===== src/rtl/prog_ctr_stack.sv =====
// Fetch-stage program counter with a hardware return-address stack.
// Optional macro PROGCTR_FAULT_EN: stack overflow/underflow freezes fetch.
module prog_ctr_stack #(
    parameter int W     = 8,
    parameter int DEPTH = 4
) (
    input  logic                       Clk,
    input  logic                       Reset,
    input  logic                       Stall,
    input  logic                       BranchRel,
    input  logic                       Zero,
    input  logic                       Jump,
    input  logic                       Call,
    input  logic                       Ret,
    input  logic [W-1:0]               Target,
    output logic [W-1:0]               PC,
    output logic [$clog2(DEPTH+1)-1:0] Depth,
    output logic                       Full,
    output logic                       Empty,
    output logic                       Fault
);

    localparam int DW = $clog2(DEPTH+1);

    logic [W-1:0]            pc_q, pc_d;
    logic [DW-1:0]           depth_q, depth_d;
    logic                    fault_q, fault_d;
    logic [DEPTH-1:0][W-1:0] stk_q, stk_d;

    logic [W-1:0]  pc_inc;
    logic [W-1:0]  top;
    logic          full;
    logic          empty;
    logic [DW-1:0] depth_m1;

    assign pc_inc   = pc_q + W'(1);
    assign full     = (depth_q == DW'(DEPTH));
    assign empty    = (depth_q == '0);
    assign depth_m1 = depth_q - DW'(1);

    // Select the top-of-stack entry (entry Depth-1).
    always_comb begin
        top = '0;
        for (int i = 0; i < DEPTH; i++) begin
            if (DW'(i) == depth_m1) begin
                top = stk_q[i];
            end
        end
    end

    // Prioritised next-state selection: fault, stall, ret, call, jump, branch, increment.
    always_comb begin
        pc_d    = pc_q;
        depth_d = depth_q;
        fault_d = fault_q;
        stk_d   = stk_q;
        if (fault_q || Stall) begin
            pc_d = pc_q;
        end else if (Ret) begin
            if (!empty) begin
                pc_d    = top;
                depth_d = depth_m1;
            end else begin
`ifdef PROGCTR_FAULT_EN
                fault_d = 1'b1;
`else
                pc_d = pc_inc;
`endif
            end
        end else if (Call) begin
            if (!full) begin
                for (int i = 0; i < DEPTH; i++) begin
                    if (DW'(i) == depth_q) begin
                        stk_d[i] = pc_inc;
                    end
                end
                depth_d = depth_q + DW'(1);
                pc_d    = Target;
            end else begin
`ifdef PROGCTR_FAULT_EN
                fault_d = 1'b1;
`else
                pc_d = Target;
`endif
            end
        end else if (Jump) begin
            pc_d = Target;
        end else if (BranchRel && !Zero) begin
            if (Target[W-1]) begin
                pc_d = pc_q - {1'b0, Target[W-2:0]};
            end else begin
                pc_d = pc_q + Target;
            end
        end else begin
            pc_d = pc_inc;
        end
    end

    // Register PC, stack, depth and sticky fault; reset wins over everything.
    always_ff @(posedge Clk) begin
        if (Reset) begin
            pc_q    <= '0;
            depth_q <= '0;
            fault_q <= 1'b0;
            stk_q   <= '0;
        end else begin
            pc_q    <= pc_d;
            depth_q <= depth_d;
            fault_q <= fault_d;
            stk_q   <= stk_d;
        end
    end

    assign PC    = pc_q;
    assign Depth = depth_q;
    assign Full  = full;
    assign Empty = empty;
    assign Fault = fault_q;

endmodule

===== config.mk =====
export PLATFORM = ihp-sg13g2
export DESIGN_NAME = prog_ctr_stack
export DESIGN_NICKNAME = d
export VERILOG_FILES = /design/src/rtl/prog_ctr_stack.sv
export SDC_FILE = /design/constraint.sdc
export NUM_CORES = 1
export LEC_CHECK = 0
export BUFFER_PORTS_ARGS = -buffer_cell sg13g2_buf_2
export CORE_ASPECT_RATIO = 1.4
export CORE_MARGIN = 17
export CORE_UTILIZATION = 55
export CTS_BUF_LIST = sg13g2_buf_4 sg13g2_buf_8 sg13g2_buf_16
export CTS_CLUSTER_SIZE = 4
export DETAILED_ROUTE_END_ITERATION = 12
export HOLD_SLACK_MARGIN = 0.03
export PLACE_DENSITY = 0.74
export SLEW_MARGIN = 10
export SYNTH_ARGS = -nofsm -noshare
export SYNTH_HDL_FRONTEND = slang
export SYNTH_SLANG_ARGS = --single-unit

===== constraint.sdc =====
create_clock -name Clk -period 4.6 [get_ports Clk]
set_input_delay 0.92 -clock Clk [delete_from_list [all_inputs] [get_ports Clk]]
set_output_delay 0.92 -clock Clk [all_outputs]
set_load 0.05 [all_outputs]

# --- After elaboration in Yosys (flattened, before gate mapping) ---
# Index checks and enable logic that the tools add are counted.
word_totals:
  reg_bits: 43
  latchBits: 0
  ram_bits: 0
  mem_bits_ro: 0
  elab_cells: 47
  mem_count: 0
op_classes:
  add_sub_neg: 5
  multipliers: 0
  n_div: 0
  n_lt_le_gt_ge: 0
  eq_ne: 9
  n_shift: 0
  n_mux: 14
  n_bitwise: 3
  n_reduce_logical: 10
op_table:
  columns: ["cell", "count"]
  rows:
  - ["8-bit two-way mux", 10]
  - ["5-bit AND reduction", 4]
  - ["2-bit by 3-bit equality test with 1-bit output (first input constant)", 4]
  - ["3-bit two-way mux", 4]
  - ["8-bit by 1-bit adder with 8-bit output (second input constant)", 1]
  - ["8-bit adder", 1]
  - ["8-bit by 7-bit subtractor with 8-bit output", 1]
  - ["1-bit by 3-bit equality test with 1-bit output (first input constant)", 2]
  - ["3-bit zero test", 2]
  - ["2-bit != test (second input constant)", 2]
  - ["4-bit AND reduction", 1]
  - ["3-bit by 1-bit adder with 3-bit output (second input constant)", 1]
  - ["3-bit equality test (second input constant)", 1]
  - ["1-bit NOT", 3]
  - ["3-bit by 1-bit subtractor with 3-bit output (second input constant)", 1]
  - ["2-bit nonzero test", 1]
  - ["1-bit logical AND", 1]
  - ["1-bit zero test", 1]

# --- Logic depth before layout (Yosys ltp) ---
# Gate-level depths: netlist of run 1.
logic_depth:
  word_depth: 8
  mapped_depth: 10
  mapped_depth_nobuf: 7

# --- Least setup slack after synthesis of run 1 ---
# OpenSTA, ideal clock, no wires.
synth_timing:
  kind: "in2reg"
  from: "input Target[1]"
  to: "register pc_q[5] (netlist: PC[5])"
  setup_ps: 119
  arrival_ps: 1978
  required_time_ps: 4481
  path_slack_ps: 2503
  path_stages: 9
  path_buffers: 2
  path_cell_list: "buf_8 -> nor4_2 -> mux4_1 -> nand3b_1 -> buf_2 -> nand3_1 -> o21ai_1 -> or4_1 -> a21o_1"
synth_between:
  elab_chain_len: 6
  word_cells_on_any_way: 7
  classes_between: "add/sub: 2; mux: 5"
synth_rtl:
  columns: ["element", "line_no", "rtl"]
  rows:
  - ["start: declaration", "15", "input logic [W-1:0] Target,"]
  - ["8-bit adder or 8-bit by 7-bit subtractor with 8-bit output (tied branches)", "92, 90", null]
  - ["8-bit two-way mux (*)", "89", "if (Target[W-1]) begin"]
  - ["8-bit two-way mux (*)", "88", "end else if (BranchRel && !Zero) begin"]
  - ["8-bit two-way mux (*)", "86", "end else if (Jump) begin"]
  - ["8-bit two-way mux (*)", "70", "end else if (Call) begin"]
  - ["8-bit two-way mux (*)", "59", "end else if (Ret) begin"]
  - ["end signal: assignment", "107", "pc_q <= pc_d;"]
  - ["end: declaration", "25", "logic [W-1:0] pc_q, pc_d;"]
# Every way passes the cells marked *; elsewhere a longest branch is shown, timed or not.
# A chain may end at the register's enable or synchronous reset.

# --- Worst setup path after layout of run 1 ---
layout_timing:
  from: "input Target[0]"
  to: "register pc_q[5] (netlist: PC[5])"
# The elaborated chain is that of the path after synthesis.

==> impl_metrics.toml, run 1 <==
[run_status]
status = "finished clean"

[detailed_routing]
num_vias = 3554
routed_wl_um = 12510
vias_per_cell = 6.438
ant_nets = 0
drc_errors = 0
drt-wirelength-per-cell_um = 22.67
drt_first_pass_iters = 5
drt_iter0_drc = 228

[placed_design]
place_congestion = 0.4531
portBuffers = 28
hpwl_um = 10040
dpl.cell_count = 538

[global_routing]
grt_pass1_vias = 3298
grt_max_degree = 9
gr-total-overflow = 0
antenna_found_initial = 0
grt_usage_pct = 8.531
grt_pass1_wl_um = 20210

[critical_path]
timing.rr.start = "PC[5]"
required_ns = 4.72
worst_path_max_delay_cell = "nor4_2"
worstSetupPathType = "in2reg"
end_kind = "flop"
critical_path_arrival_ns = 2.43
slowest_delay_ns = 0.29
cp_max_fo = 8
startpoint_type = "input port"
startpoint = "Target[0]"
crit_chain = "buf_2, buf_1, nor4_2, mux4_1, nand3b_1, nand3_1, o21ai_1, or4_1, a21o_1"
cp_top_family = "simple AND/OR/NAND/NOR gates"
critPathBufInv = 2

[die]
design.core.area_mm2 = 0.01150
start_util_pct = 57.56
ioPinCount = 30
die_h_um = 163.8
tapCellCount = 0
rows = 33
die_w_um = 126.7
dieArea_mm2 = 0.02075

[clock_tree]
clk_pin_slew_worst_paths_ns = 0.05
numClockSinks = 43
cts-root-buf = "buf_4"
cts_setup_buffers = 0
clk_latency_ns = 0.23
cts_resized = 0
numCtsBuffers = 9
hold_buffers = 0
cts_buffer_depth = 2
htreeDepth = 3
cts_tree = "done"

[timing]
rsz0062_at_grt = "no"
min_period_over_period_pct = 50.40
clock.fmax_ghz = 0.4314
tns_ns = 0
hold_viol_final = 0
finalClockSkew_ns = 0.006075
maxSlewViolCount = 0
relSlewSlack_pct = 80.97
drv_fanout = 0
fin_crit_ns = 2.318
final-setup-viol-count = 0
worstMarginPinSlew_ns = 0.4771

[synth]
netlist_area_mm2 = 0.006617
ys_types = 39
syn_area_per_cell_um2 = 13.81
seq_area_frac_synth_pct = 31.84
synth_warnings = 1
ys_ff_latch = 43
syn_inst = 479

[cells_and_area]
drive_gt1_share_pct = 8.152
diodes = 0
final_common_cell = "nor2_1"
fin_nets = 565
synthToLayoutAreaGrowth_pct = 4.853
regArea_mm2 = 0.002107
fill_cells = 657
post_layout_nonfiller_instances = 552
multi_input_area_mm2 = 0.003716
layout_common_cells = "nor2_1, dfrbpq_1, tiehi, buf_1"

[run]
drv_cap = 0

[power_and_ir_drop]
ir_drop_mv = 1.204
power.total_mw = 0.8731
power_density_mw_per_mm2 = 125.8
p_leak_nw = 305.3

[min_path]
hold_path_class = "reg2reg"
min_from = "stk_q[21]"
-- registers in the layout, indices dropped and copies added, names as in the netlist --
signal  flops
Depth       3
stk_q      32
PC          8
-- cells by family (layout without fill, tap and decap cells) --
family / count (synthesis) / in the layout / share of synthesized area [%]
compound gates: 89 / 89 / 14.03
xor+xnor: 19 / 19 / 4.168
buf+inv: 66 / 97 / 11.79
other cells: 2 / 44 / 0.2194
mux: 14 / 14 / 5.649
simple gates: 246 / 246 / 32.30
flops: 43 / 43 / 31.84
-- synthesized netlist by cell type, drive strengths merged --
master	count	area, µm²
nor2	89	645.9
buf	52	693.1
dfrbpq	43	2107
nand2	32	235.9
a21oi	31	281.2
nor3	30	279.4
o21ai	22	199.6
nor2b	20	181.4
nand3	19	172.4
a22oi	17	184.4
and2	15	136.1
inv	14	87.09
xnor2	13	188.7
a221oi	12	174.2
mux2	8	145.2
nand4	8	87.09
a21o	7	88.91
mux4	6	228.6
nand2b	6	54.43
nor4	6	87.09
or2	6	56.25
xor2	6	87.09
and3	4	50.80
and4	3	43.55
nand3b	3	38.10
or4	3	43.55
or3	2	25.40
tiehi	1	7.258
tielo	1	7.258
-- tightest hold or removal path: cells and delay by family (launching register included) --
kind             cells  cell delay [ns]
AND/OR/NAND/NOR      1             0.04
flip-flops           1             0.18
AO/OA/AOI/OAI        1             0.05
-- per-layer routing --
metal	track usage, %	part of all wire (%)	vias to the layer above	routed length, µm
Metal1	-	-	1785	-
Metal5	0	0.048	-	6
Metal3	10.69	38	162	4755
Metal4	0.4110	7.1	2	891
Metal2	24.82	55	1605	6859
-- path summary, 6_finish.rpt --
kind,slack (ns),end,cells after the start
setup / recovery,2.28,PC[5],9
hold / removal,0.31,stk_q[21],2
setup reg to reg,2.91,PC[5],8
hold reg to reg,0.31,stk_q[21],2
-- final cells by class --
| type | count | share of cell area (%) |
|---|---|---|
| flip-flops and latches | 43 | 30.36 |
| clock buffers | 9 | 1.883 |
| clock inverters | 5 | 0.3923 |
| inverters | 14 | 1.255 |
| tie cells | 44 | 4.603 |
| multi-input cells | 368 | 53.56 |
| repair buffers | 69 | 7.950 |
-- where the power goes --
| part | internal (mW) | switching, mW |
|---|---|---|
| Combinational | 0.0694 | 0.111 |
| Sequential | 0.521 | 0.00731 |
| Clock | 0.0753 | 0.0888 |
| Total | 0.666 | 0.207 |
-- through the flow --
stage / setup WS (ns) / hold WS (ns) / area, µm² / utilization [%]
global placement: 2.201 / 0.2855 / 6780 / 58.98
finish: 2.282 / 0.3075 / 6938 / 60.35
floorplan: 2.503 / 0.2774 / 6922 / -
CTS: 2.329 / 0.3075 / 6938 / 60.35
global route: 2.247 / 0.3262 / 6938 / 60.35
detailed placement: 2.089 / 0.2948 / 6780 / 58.98
(Power assumes the default switching activity.)
==> run 2: changes to the inputs <==
==> constraint.sdc (replaced) <==
create_clock -name Clk -period 2.4 [get_ports Clk]
set_input_delay 0.48 -clock Clk [delete_from_list [all_inputs] [get_ports Clk]]
set_output_delay 0.48 -clock Clk [all_outputs]
set_load 0.05 [all_outputs]
==> run 2 against run 1 <==
Die area unchanged; clock power up 89%; non-clock buffer count shrank 1; cell area about the same; global-route usage barely moved; setup slack worse by 1.6 ns; combinational power increased by 91%; total power up 91%.
==> impl_metrics.toml, run 2 (same netlist as run 1, synthesis figures left out) <==
[clock_tree]
hold_buffers = 0
cts_setup_buffers = 0
clk_pin_slew_worst_paths_ns = 0.05
numClockSinks = 43
cts_buffer_depth = 2
cts-root-buf = "buf_4"
cts_tree = "done"
htreeDepth = 3
numCtsBuffers = 9
cts_resized = 0
clk_latency_ns = 0.23

[timing]
final-setup-viol-count = 0
drv_fanout = 0
min_period_over_period_pct = 72.80
hold_slack_ns = 0.3077
hold_viol_final = 0
worstMarginPinSlew_ns = 0.5346
fin_crit_ns = 1.747
tns_ns = 0
rsz0062_at_grt = "no"
clock.fmax_ghz = 0.5723
relSlewSlack_pct = 78.68
finalClockSkew_ns = 0.004632
maxSlewViolCount = 0
setup_ws_ns = 0.6528

[global_routing]
antenna_found_initial = 0
grt_usage_pct = 8.521
grt_pass1_wl_um = 20230
grt_pass1_vias = 3317
grt_max_degree = 9
gr-total-overflow = 0

[detailed_routing]
drt_first_pass_iters = 5
drt_iter0_drc = 216
routed_wl_um = 12300
ant_nets = 0
drc_errors = 0
vias_per_cell = 6.272
drt-wirelength-per-cell_um = 22.32
num_vias = 3456

[power_and_ir_drop]
clkPwrFrac_pct = 18.6
power_frac_comb_pct = 20.8
power_frac_seq_pct = 60.6
p_switching_mw = 0.3905
power_density_mw_per_mm2 = 240.4
p_leak_nw = 304.2
ir_drop_mv = 1.703
switching_share_pct = 23.43
p_int_mw = 1.276

[critical_path]
ff2ff_path_depth = 8
timing.rr.start = "PC[5]"
required_ns = 2.52
end_kind = "flop"
cp_max_fo = 8
critical_path_arrival_ns = 1.86
startpoint_type = "input port"
worstSetupPathType = "in2reg"
r2r-end = "PC[5]"
ff2ff_setup_slack_ns = 0.75

[cells_and_area]
fin_nets = 564
fill_cells = 675
diodes = 0
synthToLayoutAreaGrowth_pct = 4.799
layout_common_cells = "nor2_1, dfrbpq_1, tiehi, buf_1"
final_common_cell = "nor2_1"
largest_register_ffs = 32
drive_gt1_share_pct = 8.530
regMostFlops = "stk_q"

[min_path]
whs_path_depth = 2
hold-path-endpoint = "stk_q[13]"
min_from = "stk_q[13]"
hold_path_class = "reg2reg"

[die]
rows = 33
start_util_pct = 57.56
die_h_um = 163.8
ioPinCount = 30
tapCellCount = 0
die_w_um = 126.7
dieArea_mm2 = 0.02075
design.core.area_mm2 = 0.01150

[run]
drv_cap = 0

[placed_design]
place_ws_ns = 0.4277
place_congestion = 0.4703
hpwl_um = 9944
portBuffers = 28

[run_status]
status = "finished clean"
[run 2: worst max path at each step]
stage	startpoint	endpoint	slack [ns]	cells past startpoint
global route	Target[7]	PC[5]	0.55	10
detailed placement	Target[7]	PC[5]	0.43	10
floorplan	Target[1]	PC[5]	0.74	9
CTS	Target[7]	PC[5]	0.68	10
finish	Target[7]	PC[5]	0.65	10
global placement	Target[7]	PC[5]	0.51	10
[run 2: area by class of cell]
class | count | area, µm² | area share (%)
multi-input cells | 368 | 3716 | 53.58
flip-flops and latches | 43 | 2107 | 30.38
repair buffers | 68 | 547.9 | 7.902
tie cells | 44 | 319.3 | 4.605
clock buffers | 9 | 130.6 | 1.884
inverters | 14 | 87.09 | 1.256
clock inverters | 5 | 27.22 | 0.3925
[run 2: stage by stage]
| stage | area, µm² | util [%] | power, mW | std cells |
|---|---|---|---|---|
| after global placement | 6777 | 58.95 | 1.361 | 537 |
| after floorplan | 6922 | - | 1.325 | 521 |
| after CTS | 6935 | 60.32 | 1.674 | 551 |
| final | 6935 | 60.32 | 1.667 | 551 |
| after global routing | 6935 | 60.32 | 1.739 | 551 |
| after detailed placement | 6777 | 58.95 | 1.366 | 537 |
[run 2: power by group through the flow]
stage / clock (mW) / combinational, mW / sequential (mW)
5_1_grt: 0.344 / 0.383 / 1.01
4_1_cts: 0.320 / 0.344 / 1.01
2_1_floorplan: 0 / 0.281 / 1.04
3_5_place_dp: 0 / 0.343 / 1.02
6_report: 0.310 / 0.346 / 1.01
3_3_place_gp: 0 / 0.338 / 1.02
[run 2: worst max-delay path, stage by stage]
cell and delay [ns]:
buf_2 0.07, buf_2 0.12, buf_1 0.16, nor2_1 0.08
mux4_1 0.20, nand3b_1 0.25, nand3_1 0.11, o21ai_1 0.07
or4_1 0.22, a21o_1 0.11
[run 2: per-layer routing]
metal	global-route usage, %	wire [µm]
Metal3	11.40	4648
Metal5	0	7
Metal2	24.09	6964
Metal4	0.1598	677
==> run 3: changes to the inputs <==
--- a/config.mk
+++ b/config.mk
@@ -13,7 +13,7 @@
 export CTS_CLUSTER_SIZE = 4
 export DETAILED_ROUTE_END_ITERATION = 12
 export HOLD_SLACK_MARGIN = 0.03
-export PLACE_DENSITY = 0.74
+export PLACE_DENSITY = 0.77
 export SLEW_MARGIN = 10
 export SYNTH_ARGS = -nofsm -noshare
 export SYNTH_HDL_FRONTEND = slang
==> constraint.sdc (replaced) <==
create_clock -name Clk -period 1.57 [get_ports Clk]
set_input_delay 0.314 -clock Clk [delete_from_list [all_inputs] [get_ports Clk]]
set_output_delay 0.314 -clock Clk [all_outputs]
set_load 0.05 [all_outputs]
==> run 3 against run 2 <==
Register-to-register slack got worse by 0.67 ns; routed wire length rose by 6.7%; sequential power is 53% higher; non-clock buffer count is 34 higher; clock skew up 0.0011 ns; core utilization is 2.4 points higher; critical path type is now reg2reg.
==> impl_metrics.toml, run 3 (same netlist as run 1, synthesis figures left out) <==
[cells_and_area]
largest_register_ffs = 32
synthToLayoutAreaGrowth_pct = 8.884
final_common_cell = "nor2_1"
fin_nets = 598
regMostFlops = "stk_q"
fill_cells = 664
drive_gt1_share_pct = 9.573
diodes = 0
layout_common_cells = "nor2_1, buf_1, tiehi, dfrbpq_1, buf_2"
post_layout_nonfiller_instances = 585

[die]
die_w_um = 126.7
design.core.area_mm2 = 0.01150
dieArea_mm2 = 0.02075
rows = 33
die_h_um = 163.8
ioPinCount = 30
tapCellCount = 0
start_util_pct = 57.56

[detailed_routing]
drt_iter0_drc = 252
drc_errors = 0
num_vias = 3637
ant_nets = 0
drt_first_pass_iters = 4
vias_per_cell = 6.217
drt-wirelength-per-cell_um = 22.44
routed_wl_um = 13130

[clock_tree]
clk_pin_slew_worst_paths_ns = 0.05
htreeDepth = 3
numCtsBuffers = 9
clk_latency_ns = 0.24
numClockSinks = 43
cts_buffer_depth = 2
cts_tree = "done"
cts-root-buf = "buf_4"

[critical_path]
ff2ff_setup_slack_ns = 0.08
end_kind = "flop"
ff2ff_path_depth = 7
slowest_delay_ns = 0.24
r2r-end = "PC[6]"
crit_chain = "and4_1, nand3_1, mux2_1, a221oi_1, and3_1, o21ai_1, nand3_1"
startpoint_type = "flop"
timing.rr.start = "PC[1]"
cp_max_fo = 5
worst_path_max_delay_cell = "and4_1"
cp_common_cell = "nand3_1"
startpoint = "PC[1]"
critical_path_arrival_ns = 1.61
worstSetupPathType = "reg2reg"
endpoint = "PC[6]"
required_ns = 1.69

[min_path]
hold_path_class = "in2reg"

[timing]
tns_ns = 0
relSlewSlack_pct = 87.86
final-setup-viol-count = 0
worstMarginPinSlew_ns = 0.3045
maxSlewViolCount = 0
hold_viol_final = 0
fin_crit_ns = 1.488
clock.fmax_ghz = 0.6719
min_period_over_period_pct = 94.79
rsz0062_at_grt = "no"
drv_fanout = 0
finalClockSkew_ns = 0.005714

[placed_design]
hpwl_um = 10670
portBuffers = 28
place_congestion = 0.4812
dpl.cell_count = 570

[global_routing]
grt_pass1_vias = 3611
gr-total-overflow = 0
antenna_found_initial = 0
grt_pass1_wl_um = 21890
grt_usage_pct = 9.329
grt_max_degree = 9

[power_and_ir_drop]
power_density_mw_per_mm2 = 360.5
p_leak_nw = 288.2
ir_drop_mv = 3.378

[run]
drv_cap = 0

[run_status]
status = "finished clean"
==> run 3: worst max-delay path: cells and delay by family (launching register included) <==
kind / cells / cell delay [ns]
flops: 1 / 0.22
simple gates: 4 / 0.68
mux: 1 / 0.18
compound gates: 2 / 0.29
==> run 3: layer usage <==
layer   vias up  wire length (µm)  track usage, %
Metal5        -                 8               0
Metal4        2               839          0.5023
Metal3      125              4898           12.13
Metal2     1666              7379           26.51
Metal1     1844                 -               -
==> run 3: final cells by class <==
cell class | instances | area, µm² | share of cell area, %
repair buffers | 102 | 811.0 | 11.26
clock buffers | 9 | 130.6 | 1.813
multi-input cells | 368 | 3720 | 51.62
tie cells | 44 | 319.3 | 4.432
flip-flops and latches | 43 | 2110 | 29.29
inverters | 14 | 87.09 | 1.209
clock inverters | 5 | 27.22 | 0.3777
==> run 3: where the power goes <==
part           switching (mW)  internal (mW)  total (mW)
clock                   0.271          0.221       0.491
sequential             0.0224           1.53        1.55
combinational           0.334          0.223       0.556
total                   0.626           1.97        2.60
==> run 3: worst min path at each step <==
stage	startpoint	to	cells past startpoint
floorplan	stk_q[13]	stk_q[13]	2
global placement	stk_q[21]	stk_q[21]	2
CTS	Reset	PC[4]	2
detailed placement	stk_q[21]	stk_q[21]	2
finish	Reset	PC[4]	2
global route	Reset	PC[4]	2
==> run 3: what timing repair did <==
action	CTS	global route
cloned	0	0
endpoints found under the setup margin	1	3
hold buffers	0	0
resized for setup	1	1
pin swaps	0	2
setup buffers	0	1
==> run 3: stage by stage <==
stage / area (µm²) / total power, mW / util [%] / worst slack (ns) / hold WS [ns]
4_1_cts: 7196 / 2.597 / 62.59 / 0.08882 / 0.2631
3_5_place_dp: 7034 / 2.115 / 61.19 / -0.07549 / 0.2959
3_3_place_gp: 7034 / 2.104 / 61.19 / -0.006169 / 0.2866
5_1_grt: 7205 / 2.705 / 62.67 / 0.006104 / 0.2557
2_1_floorplan: 6926 / 2.026 / - / 0.008624 / 0.2774
6_report: 7205 / 2.597 / 62.67 / 0.08178 / 0.2720
